`config.mk`:
```
export PLATFORM = ihp-sg13g2
export DESIGN_NAME = mac_accumulator
export DESIGN_NICKNAME = d
export VERILOG_FILES = /design/src/rtl/mac_accumulator.sv
export SDC_FILE = /design/constraint.sdc
export NUM_CORES = 1
export LEC_CHECK = 0
export ABC_AREA = 1
export CELL_PAD_IN_SITES_DETAIL_PLACEMENT = 1
export CELL_PAD_IN_SITES_GLOBAL_PLACEMENT = 1
export CORE_UTILIZATION = 40
export CTS_CLUSTER_SIZE = 6
export DETAILED_ROUTE_END_ITERATION = 7
export DONT_BUFFER_PORTS = 1
export HOLD_SLACK_MARGIN = 0.1
export PLACE_DENSITY = 0.83
export SLEW_MARGIN = 20
export SYNTH_ARGS = -nofsm -noshare
export SYNTH_HDL_FRONTEND = slang
export SYNTH_SLANG_ARGS = --single-unit
```
`constraint.sdc`:
```
create_clock -name clk -period 1.5 [get_ports clk]
set_input_delay 0.3 -clock clk [delete_from_list [all_inputs] [get_ports clk]]
set_output_delay 0.3 -clock clk [all_outputs]
set_load 0.005 [all_outputs]
```
`src/rtl/mac_accumulator.sv`:
```
// Dot-product accumulator that feeds an external 8x8 array multiplier and sums N_TERMS products per frame.
// Optional macro SATURATE_EN: clamp the accumulator on overflow instead of wrapping.
module mac_accumulator #(
    parameter int ACC_W   = 19,
    parameter int N_TERMS = 8
) (
    input  logic             clk,
    input  logic             rst,
    input  logic             in_valid,
    output logic             in_ready,
    input  logic [7:0]       in_a,
    input  logic [7:0]       in_b,
    output logic [7:0]       mul_a,
    output logic [7:0]       mul_b,
    input  logic [15:0]      mul_p,
    output logic             out_valid,
    input  logic             out_ready,
    output logic [ACC_W-1:0] out_acc,
    output logic             ovf
);

    // state    | meaning
    // ST_ACC   | accepting operand pairs for the current frame
    // ST_DRAIN | all pairs taken, waiting for in-flight products to be summed
    // ST_DONE  | result presented, waiting for consumer handshake
    typedef enum logic [1:0] {
        ST_ACC   = 2'd0,
        ST_DRAIN = 2'd1,
        ST_DONE  = 2'd2
    } state_t;

    localparam int CNT_W = $clog2(N_TERMS) + 1;
    localparam int SUM_W = ACC_W + 1;

    state_t           r_state;
    state_t           w_state_nxt;
    logic [CNT_W-1:0] r_count;
    logic             r_v1;
    logic             r_v2;
    logic [15:0]      r_prod;
    logic [ACC_W-1:0] r_acc;
    logic             r_ovf;
    logic [7:0]       r_mul_a;
    logic [7:0]       r_mul_b;

    logic             w_accept;
    logic             w_last;
    logic             w_handshake;
    logic [SUM_W-1:0] w_sum;

    assign in_ready    = (r_state == ST_ACC);
    assign w_accept    = in_valid & in_ready;
    assign w_last      = (r_count == CNT_W'(N_TERMS - 1));
    assign w_handshake = (r_state == ST_DONE) & out_ready;
    // Extra top bit catches the carry out of the accumulator.
    assign w_sum       = {1'b0, r_acc} + SUM_W'(r_prod);

    assign mul_a     = r_mul_a;
    assign mul_b     = r_mul_b;
    assign out_valid = (r_state == ST_DONE);
    assign out_acc   = r_acc;
    assign ovf       = r_ovf;

    always_ff @(posedge clk) begin
        if (rst) begin
            r_state <= ST_ACC;
        end else begin
            r_state <= w_state_nxt;
        end
    end

    always_comb begin
        w_state_nxt = r_state;
        case (r_state)
            ST_ACC: begin
                if (w_accept && w_last) begin
                    w_state_nxt = ST_DRAIN;
                end
            end
            ST_DRAIN: begin
                if (!r_v1 && !r_v2) begin
                    w_state_nxt = ST_DONE;
                end
            end
            ST_DONE: begin
                if (out_ready) begin
                    w_state_nxt = ST_ACC;
                end
            end
            default: w_state_nxt = ST_ACC;
        endcase
    end

    always_ff @(posedge clk) begin
        if (rst) begin
            r_count <= '0;
            r_v1    <= 1'b0;
            r_v2    <= 1'b0;
            r_prod  <= '0;
            r_acc   <= '0;
            r_ovf   <= 1'b0;
            r_mul_a <= '0;
            r_mul_b <= '0;
        end else begin
            r_v1   <= w_accept;
            r_v2   <= r_v1;
            r_prod <= mul_p;
            if (w_accept) begin
                r_mul_a <= in_a;
                r_mul_b <= in_b;
            end
            if (w_handshake) begin
                r_count <= '0;
                r_acc   <= '0;
                r_ovf   <= 1'b0;
            end else begin
                if (w_accept) begin
                    r_count <= r_count + 1'b1;
                end
                if (r_v2) begin
                    if (w_sum[ACC_W]) begin
                        r_ovf <= 1'b1;
                    end
`ifdef SATURATE_EN
                    // Once clamped, the accumulator stays at full scale until the frame ends.
                    if (w_sum[ACC_W] || r_ovf) begin
                        r_acc <= '1;
                    end else begin
                        r_acc <= w_sum[ACC_W-1:0];
                    end
`else
                    r_acc <= w_sum[ACC_W-1:0];
`endif
                end
            end
        end
    end

endmodule

```
; Word-level counts from Yosys, hierarchy flattened
; Cells that the tools add are included.
[classes]
n_bitwise = 2
addsub = 2
eq_ne = 6
n_reduce_logical = 8
n_mux = 4
[ops]
columns = cell, count
row1 = adder 19 x 16 -> 20 bit, 1
row2 = two-way mux 2 bit, 3
row3 = case mux 2 bit (3 select lines), 1
row4 = adder 4 x 1 -> 4 bit (second input constant), 1
row5 = equality test 4 x 3 -> 1 bit (second input constant), 1
row6 = inequality test 2 x 1 -> 1 bit (second input constant), 2
row7 = AND reduction 3 bit, 1
row8 = AND 1 bit, 2
row9 = equality test 2 x 1 -> 1 bit (second input constant), 1
row10 = equality test 2 bit (second input constant), 1
row11 = logical AND 1 bit, 2
row12 = logical NOT 1 bit, 2
row13 = logical NOT 2 bit, 1
row14 = inequality test 2 bit (second input constant), 1
row15 = AND reduction 2 bit, 1
row16 = OR reduction 2 bit, 1
[word_totals]
word_cells = 31
ff_bits = 60
output_inout_bits = 38
in_bits = 36

; Depth between registers and ports, before layout
; Gate-level depths: netlist of the first run.
[depth]
ltp_word = 5
ltp_mapped = 22
depth_no_buf = 22

; Worst setup path after synthesis of the first run
; No wires, ideal clock.
[synth_timing]
kind = reg-to-reg
from = register r_acc[0] (netlist: out_acc[0])
to = register r_acc[18] (netlist: out_acc[18])
arrival_time_ps = 1378
path_buffers = 0
setup_time_ps = 118
t_required_ps = 1382
stages_incl_launch_ff = 21
period_less_slack_ps = 1496
slack_ps = 4
cell_sequence = dfrbpq_1 nand2_2 o21ai_1 nand2_1 nand2_2 nand2_2 nand2_2 nand3_1 nand2_2 nand2_2 nand2_2 nand2_2 nand2_2 nand2_2 nand2_2 nand3_1 nand2_2 nand2_2 nand2_2 nand3_1 nor2b_1
[synth_between]
elab_chain_len = 1
[synth_rtl]
columns = element, line_no
row1 = from (decl), 41  ; logic [ACC_W-1:0] r_acc;
row2 = from (signal assigned), 132  ; r_acc <= w_sum[ACC_W-1:0];
row3 = adder 19 x 16 -> 20 bit, 56  ; assign w_sum = {1'b0, r_acc} + SUM_W'(r_prod);
; No other way between the ends.
; A chain may end at the register's enable or synchronous reset.

; Final worst setup path of the first run
[layout_timing]
from = register r_prod[0]
to = register r_acc[14] (netlist: out_acc[14])
[layout_between]
elab_chain_len = 1
[layout_rtl]
columns = element, line_no
row1 = from (decl), 40  ; logic [15:0] r_prod;
row2 = from (signal assigned), 107  ; r_prod <= mul_p;
row3 = adder 19 x 16 -> 20 bit, 56
; No other way between the ends.

==> flow_metrics.tcl, run 1 <==
set metrics [dict create \
    synthXorXnorAreaFrac 0.0518 \
    wl_per_cell_um 24.3 \
    synth-seq-cells 60 \
    holdPathStages 2 \
    worst_pin_slew_ns 0.195 \
    violations "fanout limit, setup timing" \
    htreeDepth 4 \
    initial_core_util 0.409 \
    io_pins 74 \
    comb_power_share 0.067 \
    rsz0062_at_grt "true" \
    hold_path_class "in -> reg" \
    drt-pass1-iter-count 4 \
    ff2ff_path_depth 19 \
    synth_comb_area_leader "simple AND/OR/NAND/NOR gates" \
    intPower_mw 3.18 \
    synth_compound_area_frac 0.136 \
    cpMostUsedCell "nand2_2" \
    swShare 0.168 \
    crit_chain "nand2_2 -> o21ai_1 -> nand2_1 -> nand2_2 -> nand2_2 -> nand2_2 -> nand3_1 -> nand2_2 -> nand2_2 -> nand3_1 -> nand3_1 -> nand2_1 -> nand3_1 -> nand2_2 -> nand2_2 -> nand2_2 -> xnor2_1 -> nor2_1 -> nor2_1" \
    gp_congestion 0.552 \
    cts_tree "done" \
    power_density_nw_per_um2 553 \
    synthMuxAreaShare 0 \
    setup_tns_ns -0.453 \
    cts_root_buffer "buf_4" \
    startpoint_type "register" \
    leakagePower_nw 375 \
    vias_per_cell 5.19 \
    postSynthAreaPerCell_um2 16.0 \
    p_sw_uw 643 \
    report.final.slew_viol_count 0 \
    first_global_vias 2623 \
    rows 30 \
    ys_seq_area_frac 0.553 \
    fin_nets 512 \
    drv_fanout 1 \
    crit_path_end_kind "register" \
    setup_ws_ns -0.102 \
    clk_latency_ns 0.34 \
    fin_area_um2 6910 \
    drt_first_iter_violations 111 \
    finalHoldViolCount 0 \
    num_vias 2482 \
    finalClockSkew_ns 0.00650 \
    yosys.area.top_type "dfrbpq_1" \
    drive_above_1_share 0.103 \
    clkSinkCount 60 \
    nWellTaps 0 \
    synth_area_um2 5320 \
    yosys.area_share.simple 0.201 \
    cap_violations 0 \
    die_w_um 150 \
    grt_antenna_before_repair 0 \
    worstPathRequired_ns 1.72 \
    status "finished, violations left" \
    synth_cells 332 \
    yosysWarningCount 1 \
    slowest_delay_ns 0.19 \
    core-area_um2 13000 \
    layout_commonest_cell "tiehi" \
    synthTopCellsByArea "dfrbpq_1 55%, a21oi_1 7.0%, o21ai_1 6.1%" \
    clockPowerShare 0.333 \
    design.die.area_um2 22600 \
    crit_fanout 2 \
    n_antenna_cell 0 \
    wl_um 11600 \
    gr-total-overflow 0 \
    ys_types 24 \
    cts_buffers 17 \
    die_y_um 150 \
    period_share 1.07 \
    finalPower_mw 3.82 \
    irDropWorstVdd_mv 7.79 \
    crit_arrival_ns 1.82 \
    place_hpwl_um 7800 \
    grt_pass1_wl_um 17800 \
    area_growth_pct 30.0 \
    clkTransAtPathRegs_ns 0.03 \
    relSlewSlack 0.922 \
    grt_max_degree 21 \
    grtUsageTotal 0.0724 \
    clock_path_buffers 2 \
    post-route-min-period_ns 1.60 \
    fin_util 0.532 \
    place_area_um2 5850 \
    pwr-share-seq 0.600 \
    final_cell_mix "60 x tiehi, 57 x dfrbpq_1, 43 x buf_1, 41 x inv_1, 40 x a21oi_1" \
    drc 0 \
    fmax_mhz 624 \
    worstSetupPathType "reg -> reg" \
    crit_path_top_delay_cell "dfrbpq_2" \
    yosysTopAreaCellShare 0.553 \
    drtAntennaViolNets 0 \
    setup_violations 7 \
    io_buffers 0 \
]
-- layout make-up --
cell class | count | area (um2)
Clock inverter | 4 | 21.8
Clock buffer | 17 | 392
Timing Repair Buffer | 77 | 831
Fill cell | 884 | 6090
Tie cell | 60 | 435
Inverter | 37 | 201
Sequential cell | 60 | 2940
Multi-Input combinational cell | 223 | 2090
-- stage by stage --
step / hold WS (ns) / std cells / setup slack [ns]
after floorplan: 0.260 / 391 / 0.00448
after global placement: 0.271 / 408 / -0.0207
after detailed placement: 0.276 / 408 / -0.0860
after CTS: 0.101 / 471 / -0.0438
after global routing: 0.104 / 478 / -0.260
final: 0.125 / 478 / -0.102
-- cells in the mapped netlist --
master and n:
a21oi_1 41, and3_1 1, buf_4 1, tiehi 1
nor2b_1 25, nand4_1 1, nor2_2 1, buf_8 1
nor3_1 3, and2_1 2, nand2b_1 5, nand2_2 17
dfrbpq_1 60, a21o_1 2, xnor2_1 13, nand2_1 32
nor2_1 27, buf_1 9, nor2b_2 1, nand3_1 8
inv_1 37, xor2_1 6, o21ai_1 36, or2_1 2
-- worst max-delay path, delay by kind of cell (launching register included) --
family                    cells  cell delay (ns)
AOI/OAI and AO/OA             1             0.13
xor gates and xnor gates      1             0.08
DFF                           1             0.19
and+or+nand+nor              17             1.06
-- flip-flops by register name, indices dropped and copies added (netlist names) --
register,flops
mul_a,8
ovf,1
out_acc,19
r_prod,16
r_state,2
mul_b,8
r_v1,1
r_count,4
r_v2,1
-- final timing paths --
path,startpoint,slack [ns],end
hold / removal,in_a[2],0.12,mul_a[2]
setup reg to reg,r_prod[0],-0.10,out_acc[14]
hold reg to reg,r_v1,0.28,r_v2
setup / recovery,r_prod[0],-0.10,out_acc[14]
-- metal layers --
metal   track usage  wire [um]  part of all wire
Metal5            0          0                 0
Metal3        0.107       4750              0.41
Metal4      0.00225        281             0.024
Metal2        0.191       6580              0.57
-- power by group through the flow --
stage          sequential, mW  combinational, mW  clock [mW]
5_1_grt                  2.30              0.289        1.37
3_5_place_dp             2.31              0.183           0
3_3_place_gp             2.31              0.177           0
4_1_cts                  2.29              0.239        1.30
2_1_floorplan            2.30              0.152           0
6_report                 2.29              0.257        1.27
-- repair_timing --
action	in CTS	in global routing
setup buffers	14	9
gates cloned	0	0
setup endpoints to repair	6	10
hold buffers	28	1
resized for setup	2	9
endpoints found under the hold margin	31	1
pin swaps	2	6
-- kinds of logic (layout without fill, tap and decap cells) --
kind of cell	after synthesis	in the layout
compound gates	79	79
xor+xnor	19	19
buf+inv	48	135
flops	60	60
other cells	1	60
simple gates	125	125
Note: power is estimated with default switching activity, not from simulation.
==> inputs of run 2 (changes only) <==
--- a/config.mk
+++ b/config.mk
@@ -14,6 +14,7 @@
 export DONT_BUFFER_PORTS = 1
 export HOLD_SLACK_MARGIN = 0.1
 export PLACE_DENSITY = 0.83
+export REMOVE_ABC_BUFFERS = 1
 export SLEW_MARGIN = 20
 export SYNTH_ARGS = -nofsm -noshare
 export SYNTH_HDL_FRONTEND = slang
==> flow_metrics.tcl, run 2 (synthesized netlist as in run 1, its figures left out) <==
set metrics [dict create \
    status "finished, violations left" \
    initial_core_util 0.409 \
    violations "fanout limit, setup timing" \
    num_vias 2564 \
    setup_violations 12 \
    area_growth_pct 32.7 \
    worst_pin_slew_ns 0.226 \
    crit_path_end_kind "register" \
    htreeDepth 4 \
    cap_violations 0 \
    setup_tns_ns -1.67 \
    grtUsageTotal 0.0782 \
    grt_antenna_before_repair 0 \
    setup_ws_ns -0.211 \
    crit_chain "nand2_2 -> o21ai_1 -> buf_2 -> nand2_2 -> nand2_2 -> nand2_2 -> nand2_2 -> nand3_1 -> nand2_2 -> nand2_2 -> nand3_1 -> nand3_1 -> nand2_2 -> nand3_1 -> nand2_2 -> nand2_2 -> nand2_2 -> xnor2_1 -> nor2_1 -> nor2_1" \
    hold_ws_ns 0.113 \
    wl_um 12300 \
    irDropWorstVdd_mv 6.08 \
    post-route-min-period_ns 1.71 \
    die_y_um 150 \
    gp_congestion 0.533 \
    finalClockSkew_ns 0.00404 \
    worstSetupPathType "reg -> reg" \
    drt_first_iter_violations 190 \
    grt_pass1_wl_um 19000 \
    grt_max_degree 21 \
    report.final.slew_viol_count 0 \
    cts_tree "done" \
    gr-total-overflow 0 \
    clock_path_buffers 2 \
    design.die.area_um2 22600 \
    period_share 1.14 \
    fin_nets 529 \
    clk_latency_ns 0.33 \
    hold_path_class "in -> reg" \
    slowest_delay_ns 0.20 \
    fill_cells 892 \
    cts_root_buffer "buf_4" \
    r2r_setup_slack_ns -0.21 \
    startpoint_type "register" \
    largest_reg_flops 19 \
    clkTransAtPathRegs_ns 0.03 \
    first_global_vias 2808 \
    cpMostUsedCell "nand2_2" \
    n_antenna_cell 0 \
    worstPathRequired_ns 1.71 \
    nWellTaps 0 \
    drtAntennaViolNets 0 \
    finalHoldViolCount 0 \
    power_density_nw_per_um2 541 \
    post-place-ws_ns -0.0715 \
    final_cell_mix "60 x buf_1, 60 x tiehi, 57 x dfrbpq_1, 41 x inv_1, 41 x a21oi_1" \
    place_hpwl_um 8030 \
    vias_per_cell 5.18 \
    fmax_mhz 585 \
    crit_path_top_delay_cell "dfrbpq_2" \
    crit_arrival_ns 1.92 \
    leakagePower_nw 363 \
    drc 0 \
    io_buffers 0 \
    fin_util 0.543 \
    core-area_um2 13000 \
    rows 30 \
    io_pins 74 \
    drv_fanout 1 \
    die_w_um 150 \
    crit_fanout 2 \
    rsz0062_at_grt "true" \
    relSlewSlack 0.910 \
    finalPower_mw 3.82 \
    clkSinkCount 60 \
    drt-pass1-iter-count 4 \
    cts_buffers 17 \
    drive_above_1_share 0.117 \
    wl_per_cell_um 24.8 \
]
==> run 2: worst max-delay path, delay by kind of cell, from the launching register on <==
kind	cells	cell delay, ns
XOR/XNOR	1	0.08
AND/OR/NAND/NOR	17	1.07
flip-flops	1	0.20
AO/OA/AOI/OAI	1	0.13
buffers and inverters	1	0.12
==> run 2: where the power goes <==
part	internal (mW)	switching, mW
clock	0.810	0.460
sequential	2.25	0.0425
combinational	0.114	0.142
total	3.18	0.644
==> run 2: final cells by class <==
| type | instances | area, um2 | area share |
|---|---|---|---|
| flip-flops and latches | 60 | 2940 | 0.417 |
| multi-input cells | 223 | 2090 | 0.296 |
| repair buffers | 94 | 974 | 0.138 |
| tie cells | 60 | 435 | 0.0617 |
| clock buffers | 17 | 392 | 0.0555 |
| inverters | 37 | 201 | 0.0285 |
| clock inverters | 4 | 21.8 | 0.00308 |
==> run 2: layer usage <==
metal | wire, um | track usage | up-vias
Metal5 | 0 | 0 | -
Metal4 | 204 | 0.00409 | 0
Metal3 | 4980 | 0.111 | 30
Metal2 | 7070 | 0.209 | 1152
Metal1 | - | - | 1382
==> run 2: metrics by stage <==
step                      cells  instance area (um2)
final                       495                 7060
after global routing        495                 7060
after CTS                   498                 6920
after detailed placement    413                 5880
after global placement      413                 5880
after floorplan             380                 5640
==> run 2: worst paths after layout <==
path,start,to,cells after the start
worst max-delay path,r_prod[0],out_acc[14],20
worst min-delay path,in_a[2],mul_a[2],2
worst max register to register,r_prod[0],out_acc[14],20
worst min register to register,r_v1,r_v2,2
==> run 2: what timing repair did <==
item                                    CTS  global route
setup buffers                            47            10
hold buffers                             17             4
endpoints found under the hold margin    20             4
endpoints found under the setup margin    8            15
pin swaps                                 5             6
gates resized for setup                   3            25
==> inputs of run 3 (changes only) <==
--- a/config.mk
+++ b/config.mk
@@ -12,6 +12,7 @@
 export CTS_CLUSTER_SIZE = 6
 export DETAILED_ROUTE_END_ITERATION = 7
 export DONT_BUFFER_PORTS = 1
+export GPL_TIMING_DRIVEN = 0
 export HOLD_SLACK_MARGIN = 0.1
 export PLACE_DENSITY = 0.83
 export REMOVE_ABC_BUFFERS = 1
==> flow_metrics.tcl, run 3 (synthesized netlist as in run 1, its figures left out) <==
set metrics [dict create \
    status "finished, violations left" \
    violations "fanout limit, setup timing" \
    clkSinkCount 60 \
    area_growth_pct 27.0 \
    post-route-min-period_ns 1.64 \
    clk_latency_ns 0.32 \
    rows 30 \
    setup_tns_ns -0.928 \
    worstSetupPathType "reg -> reg" \
    startpoint_type "register" \
    die_w_um 150 \
    wl_um 11100 \
    grt_pass1_wl_um 17500 \
    htreeDepth 4 \
    layout_commonest_cell "tiehi" \
    drt_first_iter_violations 86 \
    largest_reg_flops 19 \
    nWellTaps 0 \
    initial_core_util 0.409 \
    grt_antenna_before_repair 0 \
    setup_violations 9 \
    first_global_vias 2606 \
    crit_arrival_ns 1.85 \
    worstPathRequired_ns 1.71 \
    multi_input_area_um2 2090 \
    relSlewSlack 0.910 \
    finalClockSkew_ns 0.00490 \
    fill_cells 912 \
    clkTransAtPathRegs_ns 0.03 \
    fin_util 0.519 \
    rsz0062_at_grt "true" \
    drc 0 \
    drive_above_1_share 0.104 \
    wl_per_cell_um 23.5 \
    grtUsageTotal 0.0704 \
    clock_path_buffers 2 \
    hold_ws_ns 0.122 \
    io_buffers 0 \
    grt_max_degree 21 \
    ff_latch_area_um2 2940 \
    crit_chain "nand2_2 -> o21ai_1 -> nand2_1 -> nand2_2 -> nand2_2 -> nand2_2 -> nand3_1 -> nand2_2 -> nand2_2 -> nand2_2 -> nand2_2 -> nand2_2 -> nand2_2 -> nand2_2 -> nand3_1 -> nand2_2 -> nand2_2 -> nand2_2 -> nand2_2 -> buf_1 -> nand2_1 -> a21oi_1" \
    cts_tree "done" \
    hold_path_class "in -> reg" \
    crit_path_top_delay_cell "dfrbpq_2" \
    crit_buf_inv 1 \
    path_delay_family "simple AND/OR/NAND/NOR gates" \
    vias_per_cell 5.16 \
    drtAntennaViolNets 0 \
    fin_nets 504 \
    num_vias 2423 \
    crit_fanout 4 \
    worst_pin_slew_ns 0.226 \
    setup_ws_ns -0.144 \
    place_hpwl_um 8040 \
    io_pins 74 \
    design.die.area_um2 22600 \
    cpMostUsedCell "nand2_2" \
    leakagePower_nw 380 \
    gp_congestion 0.552 \
    irDropWorstVdd_mv 12.6 \
    power_density_nw_per_um2 561 \
    core-area_um2 13000 \
    gr-total-overflow 0 \
    fmax_mhz 608 \
    n_antenna_cell 0 \
    drv_fanout 1 \
    report.final.slew_viol_count 0 \
    period_share 1.10 \
    die_y_um 150 \
    cap_violations 0 \
    final_cell_mix "60 x tiehi, 57 x dfrbpq_1, 47 x buf_1, 41 x inv_1, 41 x a21oi_1" \
    cts_root_buffer "buf_4" \
    slowest_delay_ns 0.21 \
    cts_buffers 17 \
    post-place-ws_ns -0.254 \
    drt-pass1-iter-count 4 \
    finalHoldViolCount 0 \
    crit_path_end_kind "register" \
]
## run 3: final cells by class
cell class                 count  area share
sequential                    60       0.436
multi-input combinational    223       0.309
timing repair buffer          69      0.0994
tie                           60      0.0644
clock buffer                  17      0.0580
inverter                      37      0.0298
clock inverter                 4     0.00322
## run 3: worst reg2reg max path, delay by kind of cell (launching register included)
kind | cells | stage delay, ns
AND/OR/NAND/NOR | 19 | 1.08
AO/OA/AOI/OAI | 2 | 0.17
buffers and inverters | 1 | 0.07
flip-flops | 1 | 0.21
## run 3: where the power goes
| group | internal (mW) | switching [mW] | total (mW) |
|---|---|---|---|
| combinational | 0.101 | 0.131 | 0.233 |
| sequential | 2.25 | 0.0429 | 2.29 |
| clock | 0.808 | 0.454 | 1.26 |
## run 3: layer usage
metal	wire length [um]	vias up	track usage
Metal5	0	-	0
Metal4	182	0	0.000818
Metal3	4690	34	0.107
Metal2	6190	1062	0.183
Metal1	-	1327	-
## run 3: timing repair
item | CTS | global route
setup buffers | 39 | 7
pin swaps | 6 | 7
hold endpoints to repair | 20 | 1
hold buffers | 17 | 1
gates cloned | 0 | 0
endpoints found under the setup margin | 9 | 14
resized for setup | 6 | 7
## run 3: final timing paths
kind	startpoint	end	slack (ns)	cells past startpoint
worst min register to register	r_v1	r_v2	0.29	2
worst max-delay path	out_acc[0]	out_acc[17]	-0.14	22
worst min-delay path	in_b[5]	mul_b[5]	0.12	2
worst max register to register	out_acc[0]	out_acc[17]	-0.14	22
## run 3: metrics by stage
| step | cells | cell area (um2) | power [mW] |
|---|---|---|---|
| 6_report | 470 | 6760 | 3.79 |
| 5_1_grt | 470 | 6760 | 3.93 |
| 4_1_cts | 471 | 6740 | 3.81 |
| 3_5_place_dp | 396 | 5760 | 2.50 |
| 3_3_place_gp | 380 | 5640 | 2.47 |
| 2_1_floorplan | 380 | 5640 | 2.44 |
